Note: the PDK is modified. The flow below ran on IHP SG13G2 with a modified .lib file, in which the cells' delays, pin capacitances and power were randomly rescaled. The results are therefore not those of the original IHP SG13G2. The other PDK files (.lef, .gds, wire RC) are unchanged.

**config.mk**
```make
export PLATFORM = ihp-sg13g2
export DESIGN_NAME = id_stage_ctrl
export DESIGN_NICKNAME = d
export VERILOG_FILES = /design/src/rtl/id_stage_ctrl.sv
export SDC_FILE = /design/constraint.sdc
export NUM_CORES = 1
export LEC_CHECK = 0
export BUFFER_PORTS_ARGS = -buffer_cell sg13g2_buf_4
export CORE_UTILIZATION = 45
export CTS_BUF_LIST = sg13g2_buf_8
export CTS_CLUSTER_SIZE = 5
export DETAILED_ROUTE_END_ITERATION = 10
export HOLD_SLACK_MARGIN = 0.08
export LIB_FILES = /design/modified/sg13g2_stdcell_typ_1p20V_25C.lib
export PLACE_DENSITY = 0.79
export SLEW_MARGIN = 20
export SYNTH_ARGS = -nofsm -noshare
export SYNTH_HDL_FRONTEND = slang
export SYNTH_SLANG_ARGS = --single-unit
```
**constraint.sdc**
```tcl
create_clock -name clk -period 1.24 [get_ports clk]
set_input_delay 0.124 -clock clk [delete_from_list [all_inputs] [get_ports clk]]
set_output_delay 0.124 -clock clk [all_outputs]
set_load 0.02 [all_outputs]
```
**src/rtl/id_stage_ctrl.sv**
```systemverilog
// IF/ID pipeline register with immediate-source decode and an illegal-opcode trap FSM.
// A trapping instruction is bubbled on entry so it can never raise a second trap.
module id_stage_ctrl #(
    parameter logic [31:0] NOP_INSTR = 32'h00000013
) (
    input  logic        clk,
    input  logic        rst,
    input  logic [31:0] InstrF,
    input  logic [31:0] PCF,
    input  logic        ValidF,
    input  logic        StallD,
    input  logic        FlushD,
    input  logic        TrapAck,
    output logic [31:0] InstrD,
    output logic [31:0] PCD,
    output logic        ValidD,
    output logic [24:0] ImmFieldD,
    output logic [1:0]  ImmSrcD,
    output logic        UTypeD,
    output logic        IllegalD,
    output logic        TrapReq,
    output logic [7:0]  IllegalCnt
);

    typedef enum logic {
        RUN  = 1'b0,
        TRAP = 1'b1
    } state_t;

    state_t state;
    state_t nextState;
    logic   trapEntry;

    assign trapEntry = (state == RUN) && IllegalD && !FlushD;

    always_ff @(posedge clk) begin
        if (rst) begin
            state <= RUN;
        end else begin
            state <= nextState;
        end
    end

    always_comb begin
        nextState = state;
        case (state)
            RUN:     if (trapEntry) nextState = TRAP;
            TRAP:    if (TrapAck) nextState = RUN;
            default: nextState = RUN;
        endcase
    end

    always_comb begin
        TrapReq = (state == TRAP);
    end

    // Bubble on trap entry as well as while trapped, so the offending instruction leaves D.
    always_ff @(posedge clk) begin
        if (rst || (state == TRAP) || FlushD || trapEntry) begin
            InstrD <= NOP_INSTR;
            PCD    <= 32'h0;
            ValidD <= 1'b0;
        end else if (!StallD) begin
            InstrD <= InstrF;
            PCD    <= PCF;
            ValidD <= ValidF;
        end
    end

    always_ff @(posedge clk) begin
        if (rst) begin
            IllegalCnt <= 8'h00;
        end else if (trapEntry && (IllegalCnt != 8'hFF)) begin
            IllegalCnt <= IllegalCnt + 8'h01;
        end
    end

    assign ImmFieldD = InstrD[31:7];

    // LUI/AUIPC build their immediate outside the extender, so ImmSrcD is a don't-care there.
    always_comb begin
        ImmSrcD  = 2'd0;
        UTypeD   = 1'b0;
        IllegalD = 1'b0;
        case (InstrD[6:0])
            7'b0000011,
            7'b0010011,
            7'b1100111: ImmSrcD = 2'd0;
            7'b0100011: ImmSrcD = 2'd1;
            7'b1100011: ImmSrcD = 2'd2;
            7'b1101111: ImmSrcD = 2'd3;
            7'b0110011: ImmSrcD = 2'd0;
            7'b0110111,
            7'b0010111: UTypeD = 1'b1;
            default:    IllegalD = ValidD;
        endcase
    end

endmodule

```
**ihp-sg13g2_excerpts/config.mk**
```make
# Excerpt of ihp-sg13g2/config.mk
# A value set with ?= is a default, which the design's own settings replace.
export DONT_USE_CELLS += \
sg13g2_lgcp_1 \
sg13g2_sighold \
sg13g2_slgcp_1 \
sg13g2_dfrbp_2
export MIN_ROUTING_LAYER    ?= Metal2
export MAX_ROUTING_LAYER    ?= Metal5
```
**ihp-sg13g2_excerpts/tech.lef**
```lef
# Excerpt of ihp-sg13g2/lef/sg13g2_tech.lef
LAYER Metal1
  TYPE ROUTING ;
  DIRECTION HORIZONTAL ;
  PITCH 0.42 ;
  WIDTH 0.16 ;
END Metal1
LAYER Metal2
  TYPE ROUTING ;
  DIRECTION VERTICAL ;
  PITCH 0.48 ;
  WIDTH 0.20 ;
END Metal2
LAYER Metal3
  TYPE ROUTING ;
  DIRECTION HORIZONTAL ;
  PITCH 0.42 ;
  WIDTH 0.20 ;
END Metal3
LAYER Metal4
  TYPE ROUTING ;
  DIRECTION VERTICAL ;
  PITCH 0.48 ;
  WIDTH 0.20 ;
END Metal4
LAYER Metal5
  TYPE ROUTING ;
  DIRECTION HORIZONTAL ;
  PITCH 0.42 ;
  WIDTH 0.20 ;
END Metal5
# Excerpt of ihp-sg13g2/lef/sg13g2_stdcell.lef
SITE CoreSite
  CLASS CORE ;
  SIZE 0.48 BY 3.78 ;
END CoreSite
```
**ihp-sg13g2_excerpts/setRC.tcl**
```tcl
# Excerpt of ihp-sg13g2/setRC.tcl
# kohm/um and pF/um, for estimates until the routed wires are extracted.
set_layer_rc -layer Metal2 -resistance 2.53519E-03 -capacitance 1.69121E-04
set_layer_rc -layer Metal3 -resistance 1.54329E-03 -capacitance 1.82832E-04
set_layer_rc -layer Metal4 -resistance 6.31424E-04 -capacitance 1.66454E-04
set_layer_rc -layer Metal5 -resistance 6.84051E-04 -capacitance 8.57431E-05
set_wire_rc -signal -resistance 2.07259E-03 -capacitance 1.73072E-04
set_wire_rc -clock -resistance 2.48603E-03 -capacitance 1.44812E-04
```
**ihp-sg13g2_excerpts/modified/cells.lib**
```liberty
/* Modified .lib (not the original IHP SG13G2 values) */
/* Excerpt of the modified library that the flow read. It holds, for a selection of cell families,
   the type with the most total area after synthesis of run 1. Some cells of the worst setup path
   after synthesis of run 1 are included. Delay tables are given for some arcs of that path, cut to
   the rows and columns near its slews and loads. Further tables are examples, with their first few
   index points only. Other cells, attributes and tables are omitted. */
/* /design/modified/sg13g2_stdcell_typ_1p20V_25C.lib (modified) */
library (sg13g2_stdcell_typ_1p20V_25C) {
  delay_model : table_lookup;
  capacitive_load_unit (1,pf);
  leakage_power_unit : "1pW";
  time_unit : "1ns";
  voltage_unit : "1V";
  nom_voltage : 1.2;
  power_lut_template (POWER_7x7ds1) {
    variable_1 : input_transition_time;
    variable_2 : total_output_net_capacitance;
  }
  lu_table_template (TIMING_DELAY_7x7ds1) {
    variable_1 : input_net_transition;
    variable_2 : total_output_net_capacitance;
  }
  power_lut_template (passive_POWER_7x1ds1) {
    variable_1 : input_transition_time;
  }
  cell (sg13g2_a21oi_1) {
    area : 9.072;
    cell_leakage_power : 73.2653;
    pin (Y) {
      direction : "output";
      function : "!((A1*A2)+B1)";
      timing () {
        related_pin : "A1";
        timing_sense : negative_unate;
        timing_type : combinational;
        cell_fall (TIMING_DELAY_7x7ds1) {
          index_1 ("0.0966, 0.174");
          index_2 ("0.001, 0.0234");
          values ( \
            "0.0679463, 0.174524", \
            "0.0859976, 0.211104" \
          );
        }
      }
      internal_power () {
        related_pin : "B1";
        rise_power (POWER_7x7ds1) {
          index_1 ("0.0186, 0.0966, 0.174");
          index_2 ("0.001, 0.0234, 0.039");
          values ( \
            "0.00200635, 0.00240666, 0.00236973", \
            "0.00195317, 0.00218401, 0.00222698", \
            "0.00209094, 0.00211552, 0.00216876" \
          );
        }
      }
    }
    pin (A1) {
      direction : "input";
      capacitance : 0.00370712;
    }
    pin (A2) {
      direction : "input";
      capacitance : 0.00375087;
    }
    pin (B1) {
      direction : "input";
      capacitance : 0.0035403;
    }
  }
  cell (sg13g2_and4_1) {
    area : 14.5152;
    cell_leakage_power : 151.909;
    pin (X) {
      direction : "output";
      function : "(A*B*C*D)";
      timing () {
        related_pin : "A";
        timing_sense : positive_unate;
        timing_type : combinational;
        cell_rise (TIMING_DELAY_7x7ds1) {
          index_1 ("0.0186, 0.0966");
          index_2 ("0.001, 0.0234");
          values ( \
            "0.127437, 0.220248", \
            "0.161123, 0.254703" \
          );
        }
      }
    }
    pin (A) {
      direction : "input";
      capacitance : 0.0020143;
    }
    pin (B) {
      direction : "input";
      capacitance : 0.00212142;
    }
    pin (C) {
      direction : "input";
      capacitance : 0.00211751;
    }
    pin (D) {
      direction : "input";
      capacitance : 0.00212428;
    }
  }
  cell (sg13g2_buf_1) {
    area : 7.2576;
    cell_leakage_power : 127.968;
    pin (X) {
      direction : "output";
      function : "A";
    }
    pin (A) {
      direction : "input";
      capacitance : 0.00185598;
    }
  }
  cell (sg13g2_buf_8) {
    area : 23.5872;
    pin (X) {
      direction : "output";
      function : "A";
      timing () {
        related_pin : "A";
        timing_sense : positive_unate;
        timing_type : combinational;
        cell_rise (TIMING_DELAY_7x7ds1) {
          index_1 ("0.0186, 0.0966, 0.174");
          index_2 ("0.001, 0.1872");
          values ( \
            "0.0715141, 0.16475", \
            "0.119908, 0.21465", \
            "0.151393, 0.248648" \
          );
        }
      }
    }
    pin (A) {
      direction : "input";
      capacitance : 0.00702394;
    }
  }
  cell (sg13g2_dfrbpq_1) {
    area : 48.9888;
    cell_leakage_power : 541.147;
    pin (Q) {
      direction : "output";
      function : "IQ";
      timing () {
        related_pin : "CLK";
        timing_sense : non_unate;
        timing_type : rising_edge;
        cell_fall (TIMING_DELAY_7x7ds1) {
          index_1 ("0.0186, 0.0966");
          index_2 ("0.001, 0.0234, 0.039");
          values ( \
            "0.145028, 0.196571, 0.229107", \
            "0.18038, 0.232042, 0.264707" \
          );
        }
      }
    }
    pin (CLK) {
      direction : "input";
      capacitance : 0.00310204;
      internal_power () {
        rise_power (passive_POWER_7x1ds1) {
          index_1 ("0.0186, 0.0966");
          values ( \
            "0.0117096, 0.0113001" \
          );
        }
      }
    }
    pin (D) {
      direction : "input";
      capacitance : 0.00158997;
    }
    pin (RESET_B) {
      direction : "input";
      capacitance : 0.00569706;
    }
    ff (IQ,IQN) {
      clear : "RESET_B'";
      clocked_on : "CLK";
      next_state : "D";
    }
  }
  cell (sg13g2_inv_1) {
    area : 5.4432;
    cell_leakage_power : 72.4537;
    pin (Y) {
      direction : "output";
      function : "!(A)";
      timing () {
        related_pin : "A";
        timing_sense : negative_unate;
        timing_type : combinational;
        cell_rise (TIMING_DELAY_7x7ds1) {
          index_1 ("0.0186, 0.0966");
          index_2 ("0.001, 0.0234");
          values ( \
            "0.0234438, 0.0967825", \
            "0.0454101, 0.145212" \
          );
        }
      }
    }
    pin (A) {
      direction : "input";
      capacitance : 0.00286745;
    }
  }
  cell (sg13g2_mux2_1) {
    area : 18.144;
    cell_leakage_power : 214.315;
    pin (X) {
      direction : "output";
      function : "(!S*A0)+(S*A1)";
      timing () {
        related_pin : "A0";
        timing_sense : positive_unate;
        timing_type : combinational;
        cell_rise (TIMING_DELAY_7x7ds1) {
          index_1 ("0.0186, 0.0966");
          index_2 ("0.001, 0.0234");
          values ( \
            "0.0909821, 0.172309", \
            "0.13188, 0.213591" \
          );
        }
      }
    }
    pin (A0) {
      direction : "input";
      capacitance : 0.00300299;
    }
    pin (A1) {
      direction : "input";
      capacitance : 0.00311538;
    }
    pin (S) {
      direction : "input";
      capacitance : 0.00545433;
    }
  }
  cell (sg13g2_nand4_1) {
    area : 10.8864;
    cell_leakage_power : 114.465;
    pin (Y) {
      direction : "output";
      function : "!(A*B*C*D)";
      timing () {
        related_pin : "A";
        timing_sense : negative_unate;
        timing_type : combinational;
        cell_rise (TIMING_DELAY_7x7ds1) {
          index_1 ("0.0186, 0.0966, 0.174");
          index_2 ("0.001, 0.0234");
          values ( \
            "0.0220761, 0.0735094", \
            "0.0425455, 0.108538", \
            "0.052708, 0.136472" \
          );
        }
      }
    }
    pin (A) {
      direction : "input";
      capacitance : 0.00235424;
    }
    pin (B) {
      direction : "input";
      capacitance : 0.00246848;
    }
    pin (C) {
      direction : "input";
      capacitance : 0.00248384;
    }
    pin (D) {
      direction : "input";
      capacitance : 0.00245946;
    }
  }
  cell (sg13g2_nor2_1) {
    area : 7.2576;
    pin (Y) {
      direction : "output";
      function : "!(A+B)";
      timing () {
        related_pin : "B";
        timing_sense : negative_unate;
        timing_type : combinational;
        cell_rise (TIMING_DELAY_7x7ds1) {
          index_1 ("0.0186, 0.0966");
          index_2 ("0.001, 0.0234, 0.039");
          values ( \
            "0.0471401, 0.223286, 0.343109", \
            "0.0775633, 0.27024, 0.390197" \
          );
        }
      }
    }
    pin (A) {
      direction : "input";
      capacitance : 0.00331434;
    }
    pin (B) {
      direction : "input";
      capacitance : 0.00318178;
    }
  }
  cell (sg13g2_nor2_2) {
    area : 10.8864;
    pin (Y) {
      direction : "output";
      function : "!(A+B)";
      timing () {
        related_pin : "A";
        timing_sense : negative_unate;
        timing_type : combinational;
        cell_fall (TIMING_DELAY_7x7ds1) {
          index_1 ("0.0186, 0.0966, 0.174");
          index_2 ("0.001, 0.0234, 0.039");
          values ( \
            "0.0314476, 0.0675865, 0.0909598", \
            "0.0650236, 0.122315, 0.151208", \
            "0.0839082, 0.159318, 0.19562" \
          );
        }
      }
    }
    pin (A) {
      direction : "input";
      capacitance : 0.00632562;
    }
    pin (B) {
      direction : "input";
      capacitance : 0.00610871;
    }
  }
  cell (sg13g2_nor2b_1) {
    area : 9.072;
    cell_leakage_power : 101.601;
    pin (Y) {
      direction : "output";
      function : "!(A+!B_N)";
      internal_power () {
        related_pin : "B_N";
        rise_power (POWER_7x7ds1) {
          index_1 ("0.0186, 0.0966, 0.174");
          index_2 ("0.001, 0.0234, 0.039");
          values ( \
            "0.00449682, 0.0046692, 0.00465689", \
            "0.00439413, 0.00461478, 0.00471133", \
            "0.00435976, 0.00456243, 0.00456946" \
          );
        }
      }
    }
    pin (A) {
      direction : "input";
      capacitance : 0.00318659;
    }
    pin (B_N) {
      direction : "input";
      capacitance : 0.00246986;
    }
  }
  cell (sg13g2_o21ai_1) {
    area : 9.072;
    cell_leakage_power : 93.7136;
    pin (Y) {
      direction : "output";
      function : "!((A1+A2)*B1)";
      timing () {
        related_pin : "A1";
        timing_sense : negative_unate;
        timing_type : combinational;
        cell_rise (TIMING_DELAY_7x7ds1) {
          index_1 ("0.0186, 0.0966, 0.174");
          index_2 ("0.001, 0.0234");
          values ( \
            "0.0668415, 0.223627", \
            "0.0953483, 0.256032", \
            "0.113884, 0.283765" \
          );
        }
      }
    }
    pin (A1) {
      direction : "input";
      capacitance : 0.00414701;
    }
    pin (A2) {
      direction : "input";
      capacitance : 0.00410894;
    }
    pin (B1) {
      direction : "input";
      capacitance : 0.00394784;
    }
  }
  cell (sg13g2_or2_1) {
    area : 9.072;
    cell_leakage_power : 101.108;
    pin (X) {
      direction : "output";
      function : "(A+B)";
    }
    pin (A) {
      direction : "input";
      capacitance : 0.00308594;
    }
    pin (B) {
      direction : "input";
      capacitance : 0.0028714;
    }
  }
  cell (sg13g2_or4_1) {
    area : 14.5152;
    pin (X) {
      direction : "output";
      function : "(A+B+C+D)";
      timing () {
        related_pin : "D";
        timing_sense : positive_unate;
        timing_type : combinational;
        cell_rise (TIMING_DELAY_7x7ds1) {
          index_1 ("0.3294, 0.6408, 1.263");
          index_2 ("0.001, 0.0234, 0.039");
          values ( \
            "0.143321, 0.211756, 0.253081", \
            "0.185344, 0.2626, 0.303626", \
            "0.238064, 0.330634, 0.372429" \
          );
        }
      }
    }
    pin (A) {
      direction : "input";
      capacitance : 0.00323481;
    }
    pin (B) {
      direction : "input";
      capacitance : 0.00312144;
    }
    pin (C) {
      direction : "input";
      capacitance : 0.00308049;
    }
    pin (D) {
      direction : "input";
      capacitance : 0.00297786;
    }
  }
  cell (sg13g2_tiehi) {
    area : 7.2576;
    cell_leakage_power : 36.5816;
    pin (L_HI) {
      direction : "output";
      function : "1";
    }
  }
}
```
(results with the modified .lib)
=== Yosys cells after proc, flatten, opt, wreduce, memory -nomap -nowiden ===
Index checks and enable logic that the tools add are counted.

* $add $sub $neg: 1
* Multiply operators: 0
* Equal/unequal tests: 10
* Order comparisons: 0
* Reduce and logical (&&, ||, !) cells: 9
* Div/mod/pow operators: 0
* Mux-type cells: 6
* Bitwise gates (word level): 1
* Shifts and indexed selects: 0

{| class="wikitable"
|+ Operator list
! kind !! number
|-
| 7-bit by 6-bit == test with 1-bit output (second input constant) || 3
|-
| 7-bit == test (second input constant) || 3
|-
| 7-bit by 5-bit == test with 1-bit output (second input constant) || 2
|-
| 9-bit OR reduction || 1
|-
| 8-bit by 1-bit adder with 8-bit output (second input constant) || 1
|-
| 8-bit != test (second input constant) || 1
|-
| 7-bit by 2-bit == test with 1-bit output (second input constant) || 1
|-
| 2-bit case mux with 3 select lines || 1
|-
| 1-bit 2-to-1 mux || 4
|-
| 1-bit logical AND || 3
|-
| 1-bit logical OR || 3
|-
| 1-bit case mux with 2 select lines || 1
|-
| 2-bit OR reduction || 1
|-
| 1-bit logical NOT || 1
|-
| 1-bit inverter || 1
|}

* Memories: 0
* ROM bits: 0
* Word-level logic and storage cells: 32
* Bits in latches: 0
* Bits in writable memories: 0
* Register bits: 74

=== Logic depth before layout (Yosys ltp) ===
Gate-level depths: netlist of run 1.

* Depth after elaboration: 7
* Mapped depth: 8

=== Worst setup path before layout of run 1 ===
No wires, ideal clock.

* Path kind: register -> register
* From: register InstrD[6]
* To: register InstrD[20]
* Data required time: 1126 ps
* Data arrival time: 1295 ps
* Cell stages (with the launch flop): 9
* Path slack: -169 ps
* Library setup time: 114 ps
* Cell sequence: dfrbpq_1 buf_4 nor2_1 a21oi_1 a221oi_1 or4_1 buf_8 buf_8 nor2_2

* Longest elaborated chain between the ends: 6

{| class="wikitable"
|+ RTL lines
! element !! line !! source
|-
| start: declaration || 14 || <nowiki>output logic [31:0] InstrD,</nowiki>
|-
| start signal: assignment || 64 || <nowiki>InstrD <= InstrF;</nowiki>
|-
| 7-bit by 6-bit == test with 1-bit output, or another cell as far along || 85 || <nowiki>case (InstrD[6:0])</nowiki>
|-
| 9-bit OR reduction (no source line) (*) || n/a ||
|-
| 1-bit 2-to-1 mux (*) || 85 ||
|-
| named net IllegalD || 20 || <nowiki>output logic IllegalD,</nowiki>
|-
| 1-bit logical AND (*) (2 in series) || 34 || <nowiki>assign trapEntry = (state == RUN) && IllegalD && !FlushD;</nowiki>
|-
| 1-bit logical OR (*) || 59 || <nowiki>if (rst || (state == TRAP) || FlushD || trapEntry) begin</nowiki>
|}

The timed path passes the listed nets; every way through them passes the cells marked *.
A chain may end at the register's enable or synchronous reset.

=== Worst setup path in the final report of run 1 ===
* From: register InstrD[2]
* To: register InstrD[14]

* Longest elaborated chain between the ends: 6

{| class="wikitable"
|+ RTL lines
! element !! line
|-
| 7-bit by 6-bit == test with 1-bit output, or another cell as far along || 85
|-
| 9-bit OR reduction (no source line) (*) || n/a
|-
| 1-bit 2-to-1 mux (*) || 85
|-
| 1-bit logical AND (*) (2 in series) || 34
|-
| 1-bit logical OR (*) || 59
|}

Every way passes the cells marked *; elsewhere a longest branch is shown, timed or not.

=== The excerpt's cells in the synthesized netlist of run 1 ===
{| class="wikitable"
|+ Cells by type
! cell type !! number !! area (um^2)
|-
| dfrbpq_1 || 74 || 3625.2
|-
| a21oi_1 || 69 || 626.0
|-
| nor2b_1 || 66 || 598.8
|-
| nor2_2 || 48 || 522.5
|-
| buf_1 || 43 || 312.1
|-
| nor2_1 || 23 || 166.9
|-
| buf_8 || 6 || 141.5
|-
| mux2_1 || 4 || 72.6
|-
| nand4_1 || 6 || 65.3
|-
| o21ai_1 || 6 || 54.4
|-
| and4_1 || 3 || 43.5
|-
| inv_1 || 4 || 21.8
|-
| or2_1 || 2 || 18.1
|-
| or4_1 || 1 || 14.5
|-
| tiehi || 1 || 7.3
|-
| other types (12) || 33 || 315.7
|-
| all cells || 389 || 6606.2
|}

=== Cell delays on the worst setup path before layout of run 1 ===
No wires, ideal clock.

* Path kind: register -> register
* Clock arrival at the launching flip-flop: 0.0000 ns

{| class="wikitable"
|+ Arcs
! cell type !! timing arc !! transitions !! input slew (ns) !! load capacitance (pF) !! cell delay (ns)
|-
| dfrbpq_1 || CLK to Q || rise to fall || 0.0000 || 0.0229 || 0.1870
|-
| buf_4 || A to X || fall to fall || 0.0726 || 0.0248 || 0.1345
|-
| nor2_1 || B to Y || fall to rise || 0.0452 || 0.0073 || 0.1083
|-
| a21oi_1 || A1 to Y || rise to fall || 0.1116 || 0.0036 || 0.0844
|-
| a221oi_1 || B2 to Y || fall to rise || 0.0570 || 0.0231 || 0.3162
|-
| or4_1 || D to X || rise to rise || 0.3490 || 0.0093 || 0.1716
|-
| buf_8 || A to X || rise to rise || 0.0549 || 0.0521 || 0.1198
|-
| buf_8 || A to X || rise to rise || 0.0518 || 0.0628 || 0.1233
|-
| nor2_2 || A to Y || rise to fall || 0.0582 || 0.0016 || 0.0497
|}

* Data arrival time: 1.2948 ns
* Data required time: 1.1260 ns
* Path slack: -0.1688 ns

(results with the modified .lib)
==> impl_results.md, run 1 <==
- Post-Syn Area: 6610 um2
- Root Driver: buf_8
- Total number of vias: around 3.3k
- Final setup fails: 66
- Worst skew pair latency: 0.28 ns
- Placed Cells incl. Taps: around 640
- Status: finished with violations
- Clock Power Share: 0.287
- DR WL Metal3: between 6000 and 7000 um
- WS Path Type: reg -> reg
- Synth cell types: 27
- CTS tree: done
- Failing checks: fanout limit, setup timing
- Initial antenna violation count: 0
- #FFs+latches synth: 74
- Depth of the worst hold-timing path: 4
- Max-fanout violation count: 1
- Largest net degree at the start of global routing: 17
- Num CTS Buffers: 17
- First-pass GRT wire length: between 20000 and 25000 um
- Max cap viols: 0
- Actual slew at the worst max-slew pin: around 0.25 ns
- Post-synthesis simple-gate area fraction: 0.253
- Final cycle utilization of the critical path: 1.07
- Post-Route WL: roughly 16000 um
- Worst Path Buf+Inv: 2
- N_diodes: 0
- Die Area: between 20000 and 25000 um2
- Combinational family with the most area after synthesis: simple AND/OR/NAND/NOR gates
- Setup slack after layout: -0.0818 ns
- Finished Cell Area: approximately 11000 um2
- Core ar.: approximately 14000 um2
- Die Y-Extent: roughly 160 um
- Placed cell areas: ~9600 um2
- Switching share of power: 0.169
- Placer Congestion: 0.571
- Critical path's slowest cell: or4_1
- Compound-gate portion of the synthesized area: 0.111
- Vias in the first global route: ~3.5k
- YS warnings: 1
- Worst slack, placed: -0.170 ns
- Mapped Cells: ~390
- Routed length per instance: ~24 um
- PwrDens: 547 nW/um2
- Metal2 Wirelength: roughly 9000 um
- DRC: 0
- Drt pass-1 iters: 4
- LEAKAGE: 0.272 uW
- Unrepaired setup endpoints after global routing: yes
- Half-perimeter wire length after placement: about 13000 um
- Int Power: slightly below 5000 uW
- Max Clk Rate: around 0.76 GHz
- All-Layer GR Usage: 0.0900
- Relative slew slack: 0.901
- Worst VDD drop: 8.21 mV
- Top sig layer: Metal4
- Comb pwr share: 0.117
- Part of the power in registers: 0.596
- Synth area leaders: dfrbpq_1, a21oi_1, nor2b_1
- R2R depth: 7
- Synth area leader: dfrbpq_1
- GRT overflow: 0
- Num rows: 31
- Mean Syn Cell Area: roughly 17 um2
- Arr. time, crit path: roughly 1.5 ns
- I/O pin count: around 170
- Mux cell area share after synthesis: 0.0110
- Top Family by Delay on Critical Path: simple AND/OR/NAND/NOR gates
- Initial Util: 0.468
- Hold WC Path Type: in -> reg
- Tap cells: 0
- H-tree levels: 4
- Slew Viols, Final: 0
- Crit path time final: roughly 1.3 ns
- Share of cells above drive strength 1: 0.424
- Final Hold Fails: 0
- Xor/xnor share of the synthesized area: 0
- DRT antenna net count: 0
- CP required: approximately 1.4 ns
- Buffers on Ports: 172
- Critical Path Source Type: register
- Worst-path clk slew: about 0.040 ns
- Clk buf depth: 2
- CP max stage delay: 0.26 ns
- Share of the synthesized area in the top cell type: 0.549
- Clock skew: 0.00506 ns
- Routed length on Metal4: ~210 um
- Vias per cell: around 4.9
- Drt first-iter violations: approximately 170
- Most frequent cell after synthesis: dfrbpq_1
- Worst-path cell chain: or2_1, o21ai_1, a221oi_1, or4_1, buf_8, buf_8, nor2_2
- Clk sink count: 74
- WP depth: 7
- Die X: 156 um
- Top FF cell, synth: dfrbpq_1
- Max FO, Critical Path: 8
- P_sw: about 1000 uW
- Post-synth top cells: dfrbpq_1, a21oi_1, nor2b_1
- CP endpoint kind: register
- Sequential area share after synthesis: 0.549
- Layout area overhead: 63.3%
- Final nets: between 700 and 800
- Layout Cells excl Fill: a little under 700
- Most frequent CP cell: buf_8
[placed cells by master, fill, tap and decap left out, types with 3 or more instances in the layout]
cell type and n:
nand2_1 8, nand2b_1 6, buf_1 38, dlygate4sd3_1 4, buf_4 170, nand4_1 6, buf_16 9, nor2_1 7
a21oi_1 67, and4_1 3, nor2_2 64, o21ai_1 6, buf_2 5, dfrbpq_1 70, mux2_1 4, and2_1 4
inv_1 17, tiehi 74, nor2b_1 66, buf_8 29, dfrbpq_2 4
[worst paths after layout]
kind | start | to | slack, ns
max reg2reg | InstrD[2]$_SDFFE_PP0N_ | InstrD[14]$_SDFFE_PP0N_ | -0.08
min reg2reg | IllegalCnt[6]$_SDFFE_PP0P_ | IllegalCnt[6]$_SDFFE_PP0P_ | 0.32
max | InstrD[2]$_SDFFE_PP0N_ | InstrD[14]$_SDFFE_PP0N_ | -0.08
min | PCF[23] | PCD[23]$_SDFFE_PP0N_ | 0.15
[final cells by class]
cell class                 count  area [um2]
clock inverter                13        70.8
clock buffer                  17         401
multi-input combinational    259        2580
timing repair buffer         238        3550
fill                         593        3330
inverter                       4        21.8
tie                           74         537
sequential                    74        3630
[layer usage]
layer   vias up  track usage
Metal1     1806            -
Metal2     1459        0.229
Metal3       46        0.141
Metal4        0            0
Metal5        -            0
[sequential cells by signal, summed over array words and instances (netlist names)]
register,cells
InstrD,32
ValidD,1
PCD,32
TrapReq,1
IllegalCnt,8
[cell families (layout without fill, tap and decap cells)]
logic type	Yosys count	in the layout
buffers and inverters	55	272
DFF	74	74
AOI/OAI and AO/OA	79	79
and+or+nand+nor	176	176
muxes	4	4
other	1	74
[power by group through the flow]
stage	combinational, uW	sequential [uW]	clock (uW)
2_1_floorplan	293	3590	0
3_3_place_gp	561	3560	0
3_5_place_dp	572	3560	0
4_1_cts	677	3520	1730
5_1_grt	737	3520	1850
6_report	689	3520	1700
[metrics by stage]
step / hold WS (ns) / power [uW] / utilization / TNS, ns
final: 0.146 / 5900 / 0.764 / -4.03
after global routing: 0.127 / 6110 / 0.764 / -9.43
after CTS: 0.126 / 5920 / 0.759 / -3.83
after detailed placement: 0.303 / 4130 / 0.679 / -7.70
after global placement: 0.304 / 4120 / 0.679 / -2.69
after floorplan: 0.244 / 3880 / - / -6.55
[worst reg2reg max path: cells and delay by family, from the launching register on]
family	cells	stage delay, ns
buffers and inverters	2	0.29
DFF	1	0.19
AOI/OAI and AO/OA	2	0.29
and+or+nand+nor	3	0.44
[what timing repair did]
item,in CTS,in global routing
endpoints found under the setup margin,66,77
endpoints found under the hold margin,7,0
setup buffers,7,2
hold buffers,4,0
gates resized for setup,64,9
pin swaps,7,10
Note: power is estimated with default switching activity, not from simulation.
==> run 2, diff against run 1 <==
PLACE_DENSITY = 0.76   (was 0.79)
SKIP_LAST_GASP = 1   (was unset)
clock period = 1.37 ns   (was 1.24 ns; I/O delays follow)
(results with the modified .lib)
==> impl_results.md, run 2 (synthesized netlist as in run 1, its figures left out) <==
- GRT overflow: 0
- Buffers on Ports: between 150 and 200
- CTS tree: done
- Vias in the first global route: roughly 3.4k
- Crit path time final: about 1.3 ns
- Total number of vias: approximately 3.2k
- Relative slew slack: 0.883
- Drt first-iter violations: 140
- Final Hold Fails: 0
- Hold Path End: InstrD[7]$_SDFFE_PP0N_
- DRT antenna net count: 0
- Most frequent cells in the layout: buf_4, tiehi, dfrbpq_1, a21oi_1, nor2b_1
- Depth of the worst hold-timing path: 4
- Share of cells above drive strength 1: 0.386
- Initial antenna violation count: 0
- I/O pin count: 173
- Failing checks: fanout limit
- Filler cell count: 649
- Root Driver: buf_8
- R2R setup slack: between 0.03 and 0.04 ns
- Routed length on Metal4: 55 um
- Die Area: between 20000 and 25000 um2
- Final nets: 740
- Half-perimeter wire length after placement: 12400 um
- Num rows: 31
- Die X: about 160 um
- All-Layer GR Usage: 0.0822
- Arr. time, crit path: roughly 1.5 ns
- R2R depth: 7
- Status: finished with violations
- Final hold slack: 0.137 ns
- CP endpoint kind: register
- Max cap viols: 0
- Num CTS Buffers: 17
- Placer Congestion: roughly 0.56
- R2R Path End: PCD[14]$_SDFFE_PP0N_
- Routed length per instance: around 22 um
- Commonest non-fill, non-tap cell in the layout: buf_4
- Layout area overhead: 56.9%
- Actual slew at the worst max-slew pin: about 0.3 ns
- Tap cells: 0
- LEAKAGE: about 0.27 uW
- Worst VDD drop: 36.3 mV
- Die Y-Extent: around 160 um
- Worst-path clk slew: 0.04 ns
- Slew Viols, Final: 0
- Hold WC Path Type: in -> reg
- Final setup fails: 0
- Setup TNS: 0 ns
- Critical Path Source Type: register
- Clk sink count: between 70 and 80
- H-tree levels: 4
- Clock skew: 0.00370 ns
- Unrepaired setup endpoints after global routing: yes
- DR WL Metal3: approximately 6500 um
- RR Startpoint: InstrD[3]$_SDFFE_PP0N_
- Max Clk Rate: around 0.75 GHz
- Largest net degree at the start of global routing: 17
- Drt pass-1 iters: 4
- Core ar.: 14100 um2
- Worst skew pair latency: between 0.2 and 0.3 ns
- Metal2 Wirelength: between 8000 and 9000 um
- Post-Route WL: approximately 15000 um
- Max FO, Critical Path: 7
- Max-fanout violation count: 1
- Vias per cell: roughly 4.7
- First-pass GRT wire length: about 22000 um
- Clk buf depth: 2
- Worst hold start: InstrF[7]
- WS Path Type: reg -> reg
- DRC: 0
- N_diodes: 0
- Initial Util: 0.468
- CP required: around 1.5 ns
- Final cycle utilization of the critical path: 0.975
- PwrDens: between 500 and 600 nW/um2
- Largest regs: InstrD x32, PCD x32, IllegalCnt x8
run 2: cell count changes in the layout (fill, tap and decap cells not counted), sizes merged:
cell,delta
buf,+2
run 2: how the worst max path moves through the flow:
stage / from / to / slack (ns)
floorplan: InstrD[2]$_SDFFE_PP0N_ / InstrD[18]$_SDFFE_PP0N_ / -0.001
global placement: InstrD[2]$_SDFFE_PP0N_ / PCD[19]$_SDFFE_PP0N_ / 0.02
detailed placement: InstrD[2]$_SDFFE_PP0N_ / PCD[23]$_SDFFE_PP0N_ / -0.02
CTS: InstrD[2]$_SDFFE_PP0N_ / PCD[4]$_SDFFE_PP0N_ / 0.003
global route: InstrD[2]$_SDFFE_PP0N_ / PCD[14]$_SDFFE_PP0N_ / -0.03
finish: InstrD[3]$_SDFFE_PP0N_ / PCD[14]$_SDFFE_PP0N_ / 0.03
run 2: metal layers:
metal   global-route usage  vias to the layer above  part of all wire
Metal5                   0                        -                 0
Metal4                   0                        0            0.0037
Metal3               0.130                       16              0.43
Metal2               0.207                     1365              0.56
Metal1                   -                     1819                 -
run 2: critical path, cell delays in order (launching register included):
cell	delay, ns
dfrbpq_2	0.19
or2_1	0.11
o21ai_1	0.11
a221oi_1	0.12
or4_1	0.32
buf_8	0.17
buf_2	0.13
nor2_2	0.09
run 2: repair_timing:
action                                  in CTS  in global routing
gates resized for setup                      1                 32
hold buffers                                 4                  0
endpoints found under the setup margin      26                 52
setup buffers                                0                  6
hold endpoints to repair                     6                  0
pin swaps                                    1                  3
run 2: final cells by class:
class	count	area [um2]	share of cell area
Clock buffer	17	401	0.0387
Clock inverter	13	70.8	0.00683
Inverter	4	21.8	0.00210
Multi-Input combinational cell	259	2490	0.241
Sequential cell	74	3630	0.350
Tie cell	74	537	0.0518
Timing Repair Buffer	240	3210	0.310
run 2: power breakdown:
group / switching, uW / internal [uW]
registers: 28.9 / 3160
logic: 257 / 303
clock network: 598 / 935
run 2: through the flow:
step,power (uW),instances,utilization,setup WS (ns),area (um2)
2_1_floorplan,3500,462,-,-0.00137,7150
3_3_place_gp,3730,641,0.680,0.0243,9600
3_5_place_dp,3740,641,0.680,-0.0194,9600
4_1_cts,5270,675,0.718,0.00283,10100
5_1_grt,5440,681,0.734,-0.0293,10400
6_report,5280,681,0.734,0.0343,10400
==> run 3, diff against run 2 <==
CORE_MARGIN = 25   (was unset)
clock period = 1.27 ns   (was 1.37 ns; I/O delays follow)
(results with the modified .lib)
==> impl_results.md, run 3 (synthesized netlist as in run 1, its figures left out) <==
- Worst-path clk slew: ~0.04 ns
- Core ar.: 14100 um2
- Max Clk Rate: between 0.7 and 0.8 GHz
- Max cap viols: 0
- Actual slew at the worst max-slew pin: 0.217 ns
- Drt first-iter violations: ~130
- First-pass GRT wire length: 24600 um
- Hold WC Path Type: in -> reg
- Routed length per instance: ~25 um
- Critical Path Source Type: register
- Setup slack after layout: -0.0530 ns
- CTS tree: done
- Total power: 5750 uW
- Drt pass-1 iters: 4
- Die X: around 170 um
- Max FO, Critical Path: 8
- Commonest non-fill, non-tap cell in the layout: buf_4
- Final Hold Fails: 0
- Final hold slack: roughly 0.13 ns
- Final setup fails: 62
- Filler cell count: around 630
- H-tree levels: 4
- Most frequent cells in the layout: buf_4, tiehi, dfrbpq_1, a21oi_1, nor2b_1
- Die Y-Extent: 171 um
- Total number of vias: between 3k and 4k
- Worst VDD drop: 7.35 mV
- Clock skew: slightly below 0.006 ns
- CP required: between 1 and 1.5 ns
- DRC: 0
- Half-perimeter wire length after placement: around 14000 um
- Max-fanout violation count: 1
- GRT overflow: 0
- Placer Congestion: between 0.5 and 0.6
- Register area: 3630 um2
- Final nets: between 700 and 800
- PwrDens: 542 nW/um2
- Footprint of the multi-input gates: 2540 um2
- Initial Util: 0.468
- WS Path Type: reg -> reg
- Final cycle utilization of the critical path: 1.04
- Vias in the first global route: between 3k and 4k
- DRT antenna net count: 0
- Clk buf depth: 2
- Die Area: between 20000 and 30000 um2
- Num rows: 31
- Arr. time, crit path: about 1.5 ns
- Unrepaired setup endpoints after global routing: yes
- N_diodes: 0
- Crit path time final: 1.32 ns
- Vias per cell: around 4.7
- Clk sink count: between 70 and 80
- Slew Viols, Final: 0
- LEAKAGE: approximately 0.27 uW
- Num CTS Buffers: 17
- Layout area overhead: 60.6%
- Initial antenna violation count: 0
- CP endpoint kind: register
- Worst skew pair latency: between 0.2 and 0.3 ns
- Failing checks: fanout limit, setup timing
- Share of cells above drive strength 1: 0.419
- All-Layer GR Usage: 0.0770
- Largest regs: InstrD x32, PCD x32, IllegalCnt x8
- Relative slew slack: 0.914
- I/O pin count: approximately 170
- Post-Route WL: roughly 17000 um
- Buffers on Ports: about 170
- Tap cells: 0
- Root Driver: buf_8
- Status: finished with violations
- Largest net degree at the start of global routing: 17
==> run 3: cell count changes in the layout (fill, tap and decap cells not counted), moves of 3 or more <==
| cell | previous run | this run |
|---|---|---|
| nor2_2 | 52 | 57 |
| buf_2 | 5 | 8 |
| buf_16 | 0 | 5 |
| nor2_1 | 19 | 14 |
| buf_1 | 46 | 33 |
==> run 3: worst paths after layout <==
check,startpoint,endpoint,slack [ns],cells after the start
worst max register to register,InstrD[2]$_SDFFE_PP0N_,InstrD[10]$_SDFFE_PP0N_,-0.05,7
worst min register to register,IllegalCnt[6]$_SDFFE_PP0P_,IllegalCnt[6]$_SDFFE_PP0P_,0.33,2
worst min-delay path,InstrF[13],InstrD[13]$_SDFFE_PP0N_,0.13,4
worst max-delay path,InstrD[2]$_SDFFE_PP0N_,InstrD[10]$_SDFFE_PP0N_,-0.05,7
==> run 3: power breakdown <==
part | switching [uW] | internal (uW)
logic | 290 | 354
registers | 30.9 | 3410
clock network | 653 | 1010
==> run 3: through the flow <==
| step | setup WS [ns] | util | instances | setup TNS [ns] | area [um2] |
|---|---|---|---|---|---|
| after floorplan | -0.0932 | - | 462 | -4.61 | 7260 |
| after global placement | -0.00438 | 0.680 | 640 | -0.0183 | 9600 |
| after detailed placement | -0.0750 | 0.680 | 640 | -1.39 | 9600 |
| after CTS | -0.0299 | 0.722 | 676 | -0.247 | 10200 |
| after global routing | -0.128 | 0.751 | 678 | -6.75 | 10600 |
| final | -0.0530 | 0.751 | 678 | -1.86 | 10600 |
==> run 3: timing repair <==
action	CTS	global route
setup buffers	0	2
hold buffers	4	0
pin swaps	0	6
endpoints found under the setup margin	57	73
endpoints found under the hold margin	8	0
gates resized for setup	12	48
==> run 3: critical path: stages, from the launching register on <==
cell	delay, ns
dfrbpq_2	0.19
or2_1	0.12
o21ai_1	0.11
a221oi_1	0.13
or4_1	0.30
buf_8	0.16
buf_8	0.11
nor2_1	0.08
==> run 3: cell type report <==
class / count / share of cell area
sequential: 74 / 0.343
clock buffer: 17 / 0.0378
timing repair buffer: 235 / 0.319
inverter: 4 / 0.00205
tie: 74 / 0.0506
clock inverter: 15 / 0.00770
multi-input combinational: 259 / 0.240
==> run 3: per-layer routing <==
layer | GRT usage | up-vias | part of all wire | wire length (um)
Metal1 | - | 1805 | - | -
Metal2 | 0.190 | 1370 | 0.56 | 9470
Metal5 | 0 | - | 0 | 0
Metal4 | 0 | 0 | 0.0057 | 97
Metal3 | 0.125 | 23 | 0.43 | 7340
